### src/rtl/mac_result_drain.sv
// Result drain for the 4-MAC array: assembles per-MAC results into tiles, queues whole tiles,
// and streams them out one rescaled/saturated lane per beat.
module mac_result_drain #(
  parameter int ACC_W = 16,
  parameter int OUT_W = 8,
  parameter int SHIFT = 0,
  parameter int RELU  = 0,
  parameter int DEPTH = 4
) (
  input  logic                     clk,
  input  logic                     rst,
  input  logic                     flush,
  input  logic [ACC_W-1:0]         acc_in_0,
  input  logic [ACC_W-1:0]         acc_in_1,
  input  logic [ACC_W-1:0]         acc_in_2,
  input  logic [ACC_W-1:0]         acc_in_3,
  input  logic [3:0]               valid_in,
  output logic [OUT_W-1:0]         out_data,
  output logic                     out_valid,
  input  logic                     out_ready,
  output logic [1:0]               out_lane,
  output logic                     out_last,
  output logic [$clog2(DEPTH):0]   fifo_count,
  output logic                     overflow,
  output logic                     dup_err
);

  localparam int AW = $clog2(DEPTH);
  localparam int CW = AW + 1;
  localparam logic signed [ACC_W-1:0] SAT_HI = ACC_W'((64'sd1 <<< (OUT_W - 1)) - 64'sd1);
  localparam logic signed [ACC_W-1:0] SAT_LO = ~SAT_HI;

  logic [ACC_W-1:0] slot [4];
  logic [ACC_W-1:0] cap  [4];
  logic [ACC_W-1:0] mem  [DEPTH][4];
  logic [3:0]       pending;
  logic [AW-1:0]    wr_ptr;
  logic [AW-1:0]    rd_ptr;
  logic [CW-1:0]    count;
  logic [1:0]       lane;

  logic tile_done;
  logic full;
  logic accept;
  logic pop;
  logic push;
  logic drop;

  // Same-cycle captures take priority over the held slot value when a tile completes.
  always_comb begin
    cap[0] = valid_in[0] ? acc_in_0 : slot[0];
    cap[1] = valid_in[1] ? acc_in_1 : slot[1];
    cap[2] = valid_in[2] ? acc_in_2 : slot[2];
    cap[3] = valid_in[3] ? acc_in_3 : slot[3];
  end

  // Handshake: a beat transfers on any edge where out_valid and out_ready are both high;
  // out_valid only falls through a pop, flush or rst, and the beat is held while stalled.
  assign tile_done = ((pending | valid_in) == 4'b1111);
  assign full      = (count == CW'(DEPTH));
  assign accept    = out_valid && out_ready;
  assign pop       = accept && (lane == 2'd3);
  assign push      = tile_done && (!full || pop);
  assign drop      = tile_done && full && !pop;

  always_ff @(posedge clk or posedge rst) begin
    if (rst) begin
      for (int i = 0; i < 4; i++) slot[i] <= '0;
      for (int d = 0; d < DEPTH; d++)
        for (int i = 0; i < 4; i++) mem[d][i] <= '0;
      pending  <= '0;
      wr_ptr   <= '0;
      rd_ptr   <= '0;
      count    <= '0;
      lane     <= '0;
      overflow <= 1'b0;
      dup_err  <= 1'b0;
    end else if (flush) begin
      pending <= '0;
      wr_ptr  <= '0;
      rd_ptr  <= '0;
      count   <= '0;
      lane    <= '0;
    end else begin
      for (int i = 0; i < 4; i++) slot[i] <= cap[i];
      if ((valid_in & pending) != 4'b0000) dup_err <= 1'b1;
      pending <= tile_done ? 4'b0000 : (pending | valid_in);
      if (push) begin
        for (int i = 0; i < 4; i++) mem[wr_ptr][i] <= cap[i];
        wr_ptr <= wr_ptr + 1'b1;
      end
      if (drop) overflow <= 1'b1;
      if (accept) lane <= lane + 1'b1;
      if (pop) rd_ptr <= rd_ptr + 1'b1;
      if (push && !pop) count <= count + 1'b1;
      else if (pop && !push) count <= count - 1'b1;
    end
  end

  logic signed [ACC_W-1:0] lane_acc;
  logic signed [ACC_W-1:0] v;

  // Rescale: arithmetic shift (floor), optional ReLU, then clamp into the signed OUT_W range.
  always_comb begin
    lane_acc = mem[rd_ptr][lane];
    v        = lane_acc >>> SHIFT;
    if (RELU != 0 && v < 0) v = '0;
    out_data = '0;
    if (out_valid) begin
      if (v > SAT_HI)      out_data = SAT_HI[OUT_W-1:0];
      else if (v < SAT_LO) out_data = SAT_LO[OUT_W-1:0];
      else                 out_data = v[OUT_W-1:0];
    end
  end

  assign out_valid  = (count != '0);
  assign out_lane   = lane;
  assign out_last   = (lane == 2'd3);
  assign fifo_count = count;

endmodule
### config.mk
export PLATFORM = ihp-sg13g2
export DESIGN_NAME = mac_result_drain
export DESIGN_NICKNAME = d
export VERILOG_FILES = /design/src/rtl/mac_result_drain.sv
export SDC_FILE = /design/constraint.sdc
export NUM_CORES = 1
export LEC_CHECK = 0
export BUFFER_PORTS_ARGS = -buffer_cell sg13g2_buf_2
export CORE_UTILIZATION = 50
export DETAILED_ROUTE_END_ITERATION = 8
export GPL_TIMING_DRIVEN = 1
export PLACE_DENSITY_LB_ADDON = 0.05
export SETUP_SLACK_MARGIN = 0.3
export SYNTH_ARGS = -nofsm -noshare
export SYNTH_HDL_FRONTEND = slang
export SYNTH_SLANG_ARGS = --single-unit
export TNS_END_PERCENT = 10
### constraint.sdc
create_clock -name clk -period 7.3 [get_ports clk]
set_input_delay 0.365 -clock clk [delete_from_list [all_inputs] [get_ports clk]]
set_output_delay 0.365 -clock clk [all_outputs]
set_load 0.01 [all_outputs]
After elaboration in Yosys (flattened, before gate mapping) --
Cells that the tools add are included.
Word-level totals: latch bits 0, logic and storage cells 104, memories kept 0, register bits 335, input bits 72, ROM bits 0, output and inout port bits 17, bits in writable memories 0
Cells by class: add/subtract/negate cells 5, equality and inequality tests 3, shifts and indexed selects 0, bitwise logic cells 6, mux-type cells 36, multiply operators 0, $lt $le $gt $ge 6, div/mod/pow operators 0, reduce and logical (&&, ||, !) cells 21
Operators with widths (count):
- $bwmux 256 | 4
- $demux 64 s2 | 4
- $mux 64 | 3
- $bmux 64 s2 | 1
- $mux 16 | 7
- $mux 48 | 1
- $bmux 16 s2 | 1
- $mux 32 | 1
- $mux 8 | 3
- $gt 16x8->1 const B | 1
- $lt 16x8->1 const B | 1
- $mux 2 | 6
- $ge 3x3->1 const B | 3
- $mux 3 | 3
- $not 2->3 | 3
- $logic_and 1x1->1 | 8
- $mux 4 | 2
- $add 2x1->2 const B | 3
- $reduce_and 2->1 | 3
- $reduce_bool 2->1 | 3
- $reduce_bool 3->1 | 2
- $and 4x4->4 | 1
- $eq 4x4->1 const B | 1
- $or 4x4->4 | 1
- other kinds (9) | 11

Depth between registers and ports, before layout --
Gate-level depths: netlist of run 1.
depth in word-level cells 11, gate-level depth with buffers 12, mapped depth without buffers 6

Worst setup path after synthesis of run 1 --
OpenSTA, ideal clock, no wires.
path kind flip-flop to output port, start reg rd_ptr[0], end out out_data[2], required time 6935 ps, data arrival time 1341 ps, stages on the path, launching flop included 9, setup slack 5594 ps, cell sequence dfrbpq_1 > buf_4 > buf_8 > buf_8 > buf_2 > mux4_1 > mux4_1 > and2_1 > a21o_1
On the way: longest elaborated chain between the ends 11
Ends and longest elaborated chain:
- from (decl) | line 38 | logic [AW-1:0] rd_ptr;
- from (signal assigned) | line 94 | if (pop) rd_ptr <= rd_ptr + 1'b1;
- $not 2->3 (implied by the code) (*) | line 105 | lane_acc = mem[rd_ptr][lane];
- $bmux 64 s2 (*) | line 105
- $mux 64 (implied by the code) (*) (2 in series) | line 105
- $bmux 16 s2 (*) | line 105
- $mux 16 (implied by the code) (*) (2 in series) | line 105
- $lt 16x8->1 | line 111 | else if (v < SAT_LO) out_data = SAT_LO[OUT_W-1:0];
- $mux 8 | line 111
- $mux 8 (*) | line 110 | if (v > SAT_HI) out_data = SAT_HI[OUT_W-1:0];
- $mux 8 (*) | line 109 | if (out_valid) begin
- to (decl) | line 18 | output logic [OUT_W-1:0] out_data,
Every way passes the cells marked *; elsewhere a longest branch is shown, timed or not. The select of a mux whose other input is x is not followed.

Worst setup path in the final report of run 1 --
start reg rd_ptr[0], end out out_data[5]
Same word-level chain as after synthesis.

==> impl_metrics.json, run 1 <==
{
  "status": "completed",
  "nFillCells": 2989,
  "p_int_w": 0.00429,
  "grt_util_metal4": 0,
  "cts.sinks": 335,
  "cap_viol_max_count": 0,
  "ioPinCount": 89,
  "grt_pass1_vias": 11682,
  "critPathSlowestCell": "buf_1",
  "drt-metal2-wl_um": 28300,
  "tritoncts": "built",
  "synth_flop_cell": "dfrbpq_1",
  "dieHeight_um": 275,
  "nWellTaps": 0,
  "drtPass1Iterations": 4,
  "grt_start_max_net_pins": 9,
  "p_clk_frac": 0.299,
  "core.rowCount": 63,
  "period_minus_slack_ps": 3200,
  "path_cells": "buf_1 > buf_1 > buf_1 > mux4_1 > a22oi_1 > nand2_1 > nor4_1 > a221oi_1 > a21o_1 > buf_2",
  "clk_pin_slew_ps": 30,
  "finalSetupTns_ps": 0,
  "wl_per_cell_um": 33.3,
  "r2r_slack_ps": 4900,
  "fin_skew_ps": 11.1,
  "syn_nets": 1489,
  "wl_metal4_um": 961,
  "fin_util": 0.552,
  "grt.total_usage": 0.0940,
  "synth.avg_cell_area_um2": 20.3,
  "wl_um": 54700,
  "ir_drop_v": 0.00258,
  "drive_above_1_share": 0.107,
  "worstReg2RegStart": "fifo_count[0]",
  "die_area_um2": 75700,
  "fanout_violations": 0,
  "ctsRootBufferMaster": "buf_8",
  "p_per_area_nw_per_um2": 168,
  "layout_commonest_cell": "dfrbpq_1",
  "cpMostUsedCell": "buf_1",
  "min_to": "fifo_count[2]",
  "nNetsFinal": 1710,
  "synth_seq_area_share": 0.569,
  "vias_per_cell": 6.82,
  "syn_to_final_growth_pct": 9.32,
  "final_cell_mix": "dfrbpq_1, a21oi_1, nor2_1",
  "synth-seq-cells": 335,
  "synth_cell_types": 31,
  "synth_area_um2": 28800,
  "grt_setup_unrepaired": "no",
  "drtAntennaViolNets": 0,
  "critPathTopFamily": "buffers and inverters",
  "seqPwrFrac": 0.588,
  "drc": 0,
  "worstSkewPairLatency_ps": 320,
  "worstMarginPinSlew_ps": 444,
  "min_path_type": "primary input to flip-flop",
  "grt.metal2_usage": 0.226,
  "slew_violations": 0,
  "synthCells": 1417,
  "cts_resized": 0,
  "cts_buffers": 51,
  "initial_core_util": 0.505,
  "wl_metal3_um": 25400,
  "netSwitchingFraction": 0.188,
  "timing_worst_setup_path_type": "flip-flop to output port",
  "htree_levels": 3,
  "reg2regPathDepth": 12,
  "cp_max_fo": 8,
  "p_leak_nw": 1800,
  "grt_overflow": 0,
  "metal3_usage": 0.157,
  "hpwl_um": 42600,
  "fp.dieW_um": 275,
  "cts.hold.buffers_added": 0,
  "cts_buffer_depth": 3,
  "cts_setup_buffers": 0,
  "top_usage_layer": "Metal2",
  "timing.critical_path.buf_inv": 4,
  "combPwrFrac": 0.113,
  "start_kind": "flip-flop",
  "worstPathArrival_ps": 2840,
  "hold_path_depth": 2,
  "drt_iter0_markers": 493,
  "cp.required_ps": 6930,
  "globalplace.congestion": 0.482,
  "vias": 11213,
  "port_buffers": 88,
  "hp-start": "flush",
  "relSlewSlack": 0.823,
  "reg2reg_to": "mem[153]",
  "antenna_found_initial": 0,
  "stdcell_count": 1643,
  "worst_path_largest_cell_delay_ps": 410,
  "grt_pass1_wl_um": 83700,
  "crit_path_end_kind": "output port",
  "setup_viol": 0,
  "p_sw_w": 0.000992,
  "finalCritPeriodShare": 0.439,
  "ys_warn_count": 1,
  "hold_viol_final": 0,
  "num_antenna_cells": 0,
  "dpl.cell_count": 1585,
  "max_freq_mhz": 312,
  "core-area_um2": 57000
}
[how the worst max path moves through the flow]
stage	startpoint	to	slack (ps)	cells after the start
after floorplan	rst	dup_err	1080	1
after global placement	rd_ptr[0]	out_data[4]	4420	10
after detailed placement	rd_ptr[0]	out_data[2]	4390	10
after CTS	rd_ptr[0]	out_data[2]	4030	10
after global routing	rd_ptr[0]	out_data[4]	3860	10
final	rd_ptr[0]	out_data[5]	4100	10
[through the flow]
step	setup WS [ps]	power [W]	hold WS [ps]	area, µm²
after CTS	4030	0.00531	211	31500
after floorplan	1080	0.00356	262	28800
after global routing	3860	0.00546	221	31500
after detailed placement	4390	0.00373	275	29100
after global placement	4420	0.00372	271	29100
final	4100	0.00529	242	31500
[cells in the mapped netlist (15+ instances only)]
| cell | n | share of area |
|---|---|---|
| a21oi_1 | 305 | 0.096 |
| nor2_1 | 276 | 0.070 |
| mux4_1 | 71 | 0.094 |
| buf_1 | 35 | 0.0088 |
| buf_4 | 15 | 0.0076 |
| nor2b_1 | 67 | 0.021 |
| a22oi_1 | 23 | 0.0087 |
| o21ai_1 | 68 | 0.021 |
| nand2_1 | 77 | 0.019 |
| dfrbpq_1 | 335 | 0.57 |
| a21oi_2 | 23 | 0.012 |
| buf_8 | 59 | 0.048 |
[power groups by stage]
stage / clock (W) / combinational, W / sequential, W
6_report: 0.00158 / 0.000598 / 0.00311
2_1_floorplan: 0 / 0.000437 / 0.00312
5_1_grt: 0.00166 / 0.000670 / 0.00314
3_3_place_gp: 0 / 0.000589 / 0.00313
3_5_place_dp: 0 / 0.000602 / 0.00313
4_1_cts: 0.00159 / 0.000606 / 0.00311
[registers in the layout (all words and copies together) (netlist names)]
name,count
mem,256
slot,64
pending,4
fifo_count,3
out_lane,2
rd_ptr,2
wr_ptr,2
dup_err,1
overflow,1
[kinds of logic (layout without fill, tap and decap cells)]
logic type	count (synthesis)	in the layout	synth area share
mux	72	72	0.0945
simple gates	451	451	0.123
xor+xnor	8	8	0.00403
flops	335	335	0.569
compound gates	424	424	0.140
buf+inv	127	353	0.0692
[worst register-to-register path, stage delays in order (launching register included)]
cell	delay, ps
dfrbpq_1	240
or3_2	150
and3_1	170
o21ai_1	200
nor4_2	280
buf_1	220
buf_1	220
buf_1	180
buf_1	170
buf_1	150
buf_1	180
nor2_1	60
a21oi_1	70
[final cells by class]
class                      count  area [µm²]  area share
clock buffer                  57        2390      0.0759
clock inverter                 1        5.44    0.000173
inverter                       9        49.0     0.00156
multi-input combinational    955       10400       0.331
sequential                   335       16400       0.521
timing repair buffer         286        2240      0.0710
[metal layers]
| layer | part of all wire | vias up |
|---|---|---|
| Metal1 | - | 5726 |
| Metal2 | 0.52 | 5357 |
| Metal3 | 0.46 | 127 |
| Metal4 | 0.018 | 3 |
| Metal5 | 0.00090 | - |
Note: power is estimated with default switching activity, not from simulation.
==> inputs of run 2 (changes only) <==
ABC_AREA = 1   (was unset)
clock period = 2.8 ns   (was 7.3 ns; I/O delays follow)
==> run 2 against run 1 <==
- final cell count up 35%
- largest power group unchanged
- clock power rose to 2.6 times the previous value
- sequential power rose to 2.5 times the previous value
- power rose to 2.6 times the previous value
- via count up 19%
- hold slack worse by 140 ps
- setup slack worse by 3500 ps
- sequential share of layout area down 3.7 points
- first-iteration DRC count up 42%
- clock skew down 2.0 ps
==> impl_metrics.json, run 2 <==
{
  "status": "completed",
  "core-area_um2": 60600,
  "htree_levels": 3,
  "p_sw_w": 0.00279,
  "critPathTopFamily": "simple AND/OR/NAND/NOR gates",
  "min_to": "pending[0]",
  "cp.required_ps": 2660,
  "r2r_slack_ps": 730,
  "nNetsFinal": 2284,
  "port_buffers": 88,
  "layout_commonest_cell": "nand2_1",
  "drt_iter0_markers": 699,
  "synth.area.top_cells": "dfrbpq_1, o21ai_1, nand2_1",
  "cpMostUsedCell": "nand2_1",
  "wl_metal3_um": 26500,
  "netSwitchingFraction": 0.202,
  "hp-start": "valid_in[0]",
  "syn_nets": 2028,
  "synth_area_um2": 30500,
  "drive_above_1_share": 0.108,
  "antenna_found_initial": 0,
  "largest_reg_flops": 256,
  "drtPass1Iterations": 5,
  "die_area_um2": 79600,
  "hold_path_depth": 3,
  "p_leak_nw": 1860,
  "clk_pin_slew_ps": 30,
  "yosysTopAreaCell": "dfrbpq_1",
  "core.rowCount": 65,
  "grt_start_max_net_pins": 9,
  "slew_violations": 0,
  "syn_to_final_growth_pct": 11.1,
  "drt-metal2-wl_um": 32700,
  "worstMarginPinSlew_ps": 457,
  "fin_ws_ps": 557,
  "relSlewSlack": 0.818,
  "p_clk_frac": 0.301,
  "vias": 13396,
  "critPathSlowestCell": "dfrbpq_1",
  "grt_overflow": 0,
  "worst_path_largest_cell_delay_ps": 220,
  "cts_buffer_depth": 3,
  "hold_viol_final": 0,
  "dpl.cell_count": 2159,
  "synth.avg_cell_area_um2": 15.6,
  "period_minus_slack_ps": 2240,
  "drc": 0,
  "dieHeight_um": 282,
  "max_freq_mhz": 446,
  "power.total_w": 0.0138,
  "fin_skew_ps": 9.10,
  "grt.total_usage": 0.0990,
  "globalplace.congestion": 0.479,
  "cp_max_fo": 8,
  "crit_path_end_kind": "output port",
  "synth-seq-cells": 335,
  "stdcell_count": 2217,
  "ctsRootBufferMaster": "buf_8",
  "ir_drop_v": 0.00919,
  "combPwrFrac": 0.135,
  "final_cell_mix": "nand2_1, dfrbpq_1, o21ai_1",
  "timing_worst_setup_path_type": "flip-flop to output port",
  "reg.largest.list": "mem (256), slot (64), pending (4)",
  "p_per_area_nw_per_um2": 407,
  "cts_buffers": 51,
  "nWellTaps": 0,
  "synth_top_area_share": 0.537,
  "finalSetupTns_ps": 0,
  "worstSkewPairLatency_ps": 330,
  "seqPwrFrac": 0.564,
  "vias_per_cell": 6.04,
  "largest-register": "mem",
  "synth_seq_area_share": 0.537,
  "num_antenna_cells": 0,
  "ioPinCount": 89,
  "cts.sinks": 335,
  "finalCritPeriodShare": 0.801,
  "drtAntennaViolNets": 0,
  "grt_setup_unrepaired": "no",
  "reg2regPathDepth": 13,
  "synth_flop_cell": "dfrbpq_1",
  "reg2reg_to": "mem[209]",
  "timing.critical_path.buf_inv": 5,
  "wl_metal4_um": 1090,
  "ys_warn_count": 1,
  "place_ws_ps": 679,
  "grt_pass1_vias": 13822,
  "setup_viol": 0,
  "cap_viol_max_count": 0,
  "fp.dieW_um": 282,
  "wl_um": 60300,
  "cts.hold.buffers_added": 0,
  "hpwl_um": 46400,
  "path_cells": "inv_2 > buf_2 > buf_1 > buf_1 > nand2_1 > nand3_1 > a21oi_1 > nor2_1 > nand2_1 > nand2_1 > nor2_1 > nand2_2 > nand2_1 > nand2_1 > a21oi_1 > buf_2",
  "start_kind": "flip-flop",
  "min_path_type": "primary input to flip-flop",
  "synth.top_cells.by_count": "nand2_1, dfrbpq_1, o21ai_1, inv_1, a21oi_1",
  "fin_hold_ws_ps": 98.8,
  "worstReg2RegStart": "fifo_count[0]",
  "fanout_violations": 0,
  "grt_pass1_wl_um": 94100,
  "p_int_w": 0.0110,
  "synthCells": 1956,
  "tritoncts": "built",
  "initial_core_util": 0.504,
  "synth_cell_types": 31,
  "synth.most_common_cell": "nand2_1",
  "worstPathArrival_ps": 2100,
  "wl_per_cell_um": 27.2
}
-- run 2: cell types whose count changed after synthesis, sizes merged, moves of 67 or more --
cell	previous run	this run
nor2	276	109
nand2	77	417
mux4	71	0
o21ai	68	320
nand3	6	73
a21oi	328	199
inv	9	274
-- run 2: cell families after synthesis --
| group | share of synthesized area |
|---|---|
| compound gates | 0.155 |
| xor+xnor | 0.000475 |
| buf+inv | 0.105 |
| flops | 0.537 |
| mux | 0.0386 |
| simple gates | 0.164 |
-- run 2: how the worst max path moves through the flow --
stage                          from     endpoint  cells after the start
after global routing      rd_ptr[0]  out_data[6]                     16
after CTS                 rd_ptr[0]  out_data[6]                     16
after detailed placement  rd_ptr[0]  out_data[6]                     16
after floorplan                 rst      dup_err                      1
final                     rd_ptr[0]  out_data[6]                     16
after global placement    rd_ptr[0]  out_data[6]                     16
-- run 2: what timing repair did --
action / CTS / global route
setup endpoints to repair: 0 / 7
setup buffers: 0 / 0
resized for setup: 0 / 18
-- run 2: layout make-up --
| cell class | count | area (µm²) |
|---|---|---|
| clock inverters | 1 | 5.44 |
| inverters | 274 | 1500 |
| flip-flops and latches | 335 | 16400 |
| fillers | 3353 | 26700 |
| clock buffers | 57 | 2390 |
| repair buffers | 335 | 2650 |
| multi-input cells | 1215 | 11000 |
-- run 2: tightest hold or removal path, delay by kind of cell --
| family | cells | cell delay, ps |
|---|---|---|
| AND/OR/NAND/NOR | 2 | 120 |
| buffers and inverters | 1 | 90 |
-- run 2: layer usage --
metal | GRT usage | share of wire
Metal5 | 0 | 0.00015
Metal4 | 0.000162 | 0.018
Metal3 | 0.158 | 0.44
Metal2 | 0.247 | 0.54
-- run 2: metrics by stage --
step	util	cell area (µm²)
after floorplan	-	30500
after global placement	0.519	31500
after detailed placement	0.519	31500
after CTS	0.559	33900
after global routing	0.560	33900
final	0.560	33900
-- run 2: power by group through the flow --
stage	sequential, W	clock, W	combinational (W)
floorplan	0.00780	0	0.00128
global placement	0.00782	0	0.00183
detailed placement	0.00784	0	0.00186
CTS	0.00779	0.00418	0.00188
global route	0.00784	0.00435	0.00212
finish	0.00779	0.00415	0.00187
==> inputs of run 3 (changes only) <==
ABC_AREA = 0   (was 1)
clock period = 2.2 ns   (was 2.8 ns; I/O delays follow)
==> run 3 against run 2 <==
- first-iteration DRC count is 25% lower
- clock-buffer cell count stayed put
- die area is 4.9% lower
- non-clock buffer count is 14 higher
- final cell count is 23% lower
- setup slack worse by 490 ps
- clock skew is 1.5 ps higher
- critical endpoint is now out_data[4]
- highest routed layer is now Metal4
==> impl_metrics.json, run 3 (synthesized netlist as in run 1, its figures left out) <==
{
  "status": "completed",
  "fin_skew_ps": 10.6,
  "grt_pass1_wl_um": 86700,
  "largest_reg_flops": 256,
  "antenna_found_initial": 0,
  "place_ws_ps": 82.9,
  "period_minus_slack_ps": 2130,
  "cp.required_ps": 2090,
  "fanout_violations": 0,
  "max_freq_mhz": 470,
  "reg2reg_to": "mem[120]",
  "worstSkewPairLatency_ps": 330,
  "dieHeight_um": 275,
  "drc": 0,
  "grt_start_max_net_pins": 9,
  "grt_setup_unrepaired": "yes",
  "drtAntennaViolNets": 0,
  "nWellTaps": 0,
  "reg.largest.list": "mem (256), slot (64), pending (4)",
  "grt.metal2_usage": 0.233,
  "finalCritPeriodShare": 0.968,
  "grt_util_metal4": 0.000567,
  "setup_viol": 0,
  "tritoncts": "built",
  "fin_util": 0.568,
  "drt_iter0_markers": 524,
  "vias": 11366,
  "crit_path_end_kind": "output port",
  "cap_viol_max_count": 0,
  "layout_commonest_cell": "dfrbpq_1",
  "top_usage_layer": "Metal2",
  "power.total_w": 0.0176,
  "nFillCells": 2991,
  "grt_overflow": 0,
  "cts.sinks": 335,
  "reg2regPathDepth": 10,
  "drtPass1Iterations": 4,
  "drive_above_1_share": 0.142,
  "wl_um": 56900,
  "vias_per_cell": 6.66,
  "p_per_area_nw_per_um2": 543,
  "worstReg2RegStart": "out_lane[0]",
  "wl_per_cell_um": 33.3,
  "grt_pass1_vias": 11964,
  "metal3_usage": 0.164,
  "clk_pin_slew_ps": 30,
  "initial_core_util": 0.505,
  "p_leak_nw": 1760,
  "finalSetupTns_ps": 0,
  "htree_levels": 3,
  "ir_drop_v": 0.00877,
  "relSlewSlack": 0.810,
  "nNetsFinal": 1773,
  "largest-register": "mem",
  "num_antenna_cells": 0,
  "core-area_um2": 57000,
  "final_cell_mix": "dfrbpq_1, a21oi_1, nor2_1",
  "cts_buffer_depth": 3,
  "r2r_slack_ps": 430,
  "hold_viol_final": 0,
  "multi_input_area_um2": 10500,
  "grt.total_usage": 0.0979,
  "register_area_um2": 16400,
  "die_area_um2": 75700,
  "fp.dieW_um": 275,
  "worstMarginPinSlew_ps": 477,
  "cp_max_fo": 6,
  "worstPathArrival_ps": 2020,
  "endpoint": "out_data[4]",
  "crit_start": "rd_ptr[0]",
  "min_path_type": "primary input to flip-flop",
  "fin_hold_ws_ps": 34.6,
  "ctsRootBufferMaster": "buf_8",
  "syn_to_final_growth_pct": 12.5,
  "start_kind": "flip-flop",
  "globalplace.congestion": 0.476,
  "ioPinCount": 89,
  "hpwl_um": 44000,
  "port_buffers": 88,
  "cts_buffers": 51,
  "timing_worst_setup_path_type": "flip-flop to output port",
  "fin_ws_ps": 70.5,
  "core.rowCount": 63,
  "slew_violations": 0
}
## run 3: changes by cell type in the layout (fill, tap and decap cells not counted), sizes merged, moves of 22 or more
cell | previous run | this run
nor2b | 3 | 67
o21ai | 320 | 68
a22oi | 1 | 23
a21oi | 199 | 328
nand3 | 73 | 6
nand2 | 417 | 77
mux2 | 65 | 1
nor2 | 109 | 276
mux4 | 0 | 71
inv | 275 | 10
## run 3: power breakdown
group	internal [W]	switching [W]	total, W
Combinational	0.000968	0.00106	0.00203
Clock	0.00345	0.00180	0.00526
Sequential	0.00986	0.000474	0.0103
Total	0.0143	0.00334	0.0176
## run 3: timing repair
item / in CTS / in global routing
setup endpoints to repair: 10 / 35
hold endpoints to repair: 4 / 0
gates resized for setup: 25 / 26
setup buffers: 8 / 10
hold buffers: 1 / 0
pin swaps: 6 / 7
## run 3: area by class of cell
type                       count  area share
clock buffer                  57      0.0737
sequential                   335       0.506
multi-input combinational    955       0.323
timing repair buffer         349      0.0952
inverter                       9     0.00168
clock inverter                 1    0.000168
## run 3: worst min-delay path by stage
stage / slack [ps] / depth (start not counted) / start / to
after CTS: 10 / 3 / valid_in[1] / pending[1]
after global routing: 30 / 3 / valid_in[0] / pending[0]
after global placement: 270 / 2 / mem[13] / mem[13]
after detailed placement: 280 / 2 / mem[20] / mem[20]
final: 30 / 3 / valid_in[1] / pending[1]
after floorplan: 260 / 2 / mem[0] / mem[0]
## run 3: worst max-delay path, cell delays in order, from the launching register on
cell,delay (ps)
dfrbpq_2,230
buf_8,110
buf_4,110
mux4_1,280
a22oi_1,150
nand2_2,90
nor4_2,210
buf_2,140
a221oi_1,140
a21o_1,150
buf_2,80
## run 3: metrics by stage
step | instances | cell area [µm²]
after detailed placement | 1629 | 29600
after CTS | 1696 | 32200
after global placement | 1628 | 29600
after floorplan | 1417 | 28800
after global routing | 1706 | 32400
final | 1706 | 32400
## run 3: routing by layer
layer | vias to the layer above | wire length [µm]
Metal2 | 5408 | 29700
Metal1 | 5847 | -
Metal3 | 111 | 26600
Metal4 | 0 | 620
Metal5 | - | 0
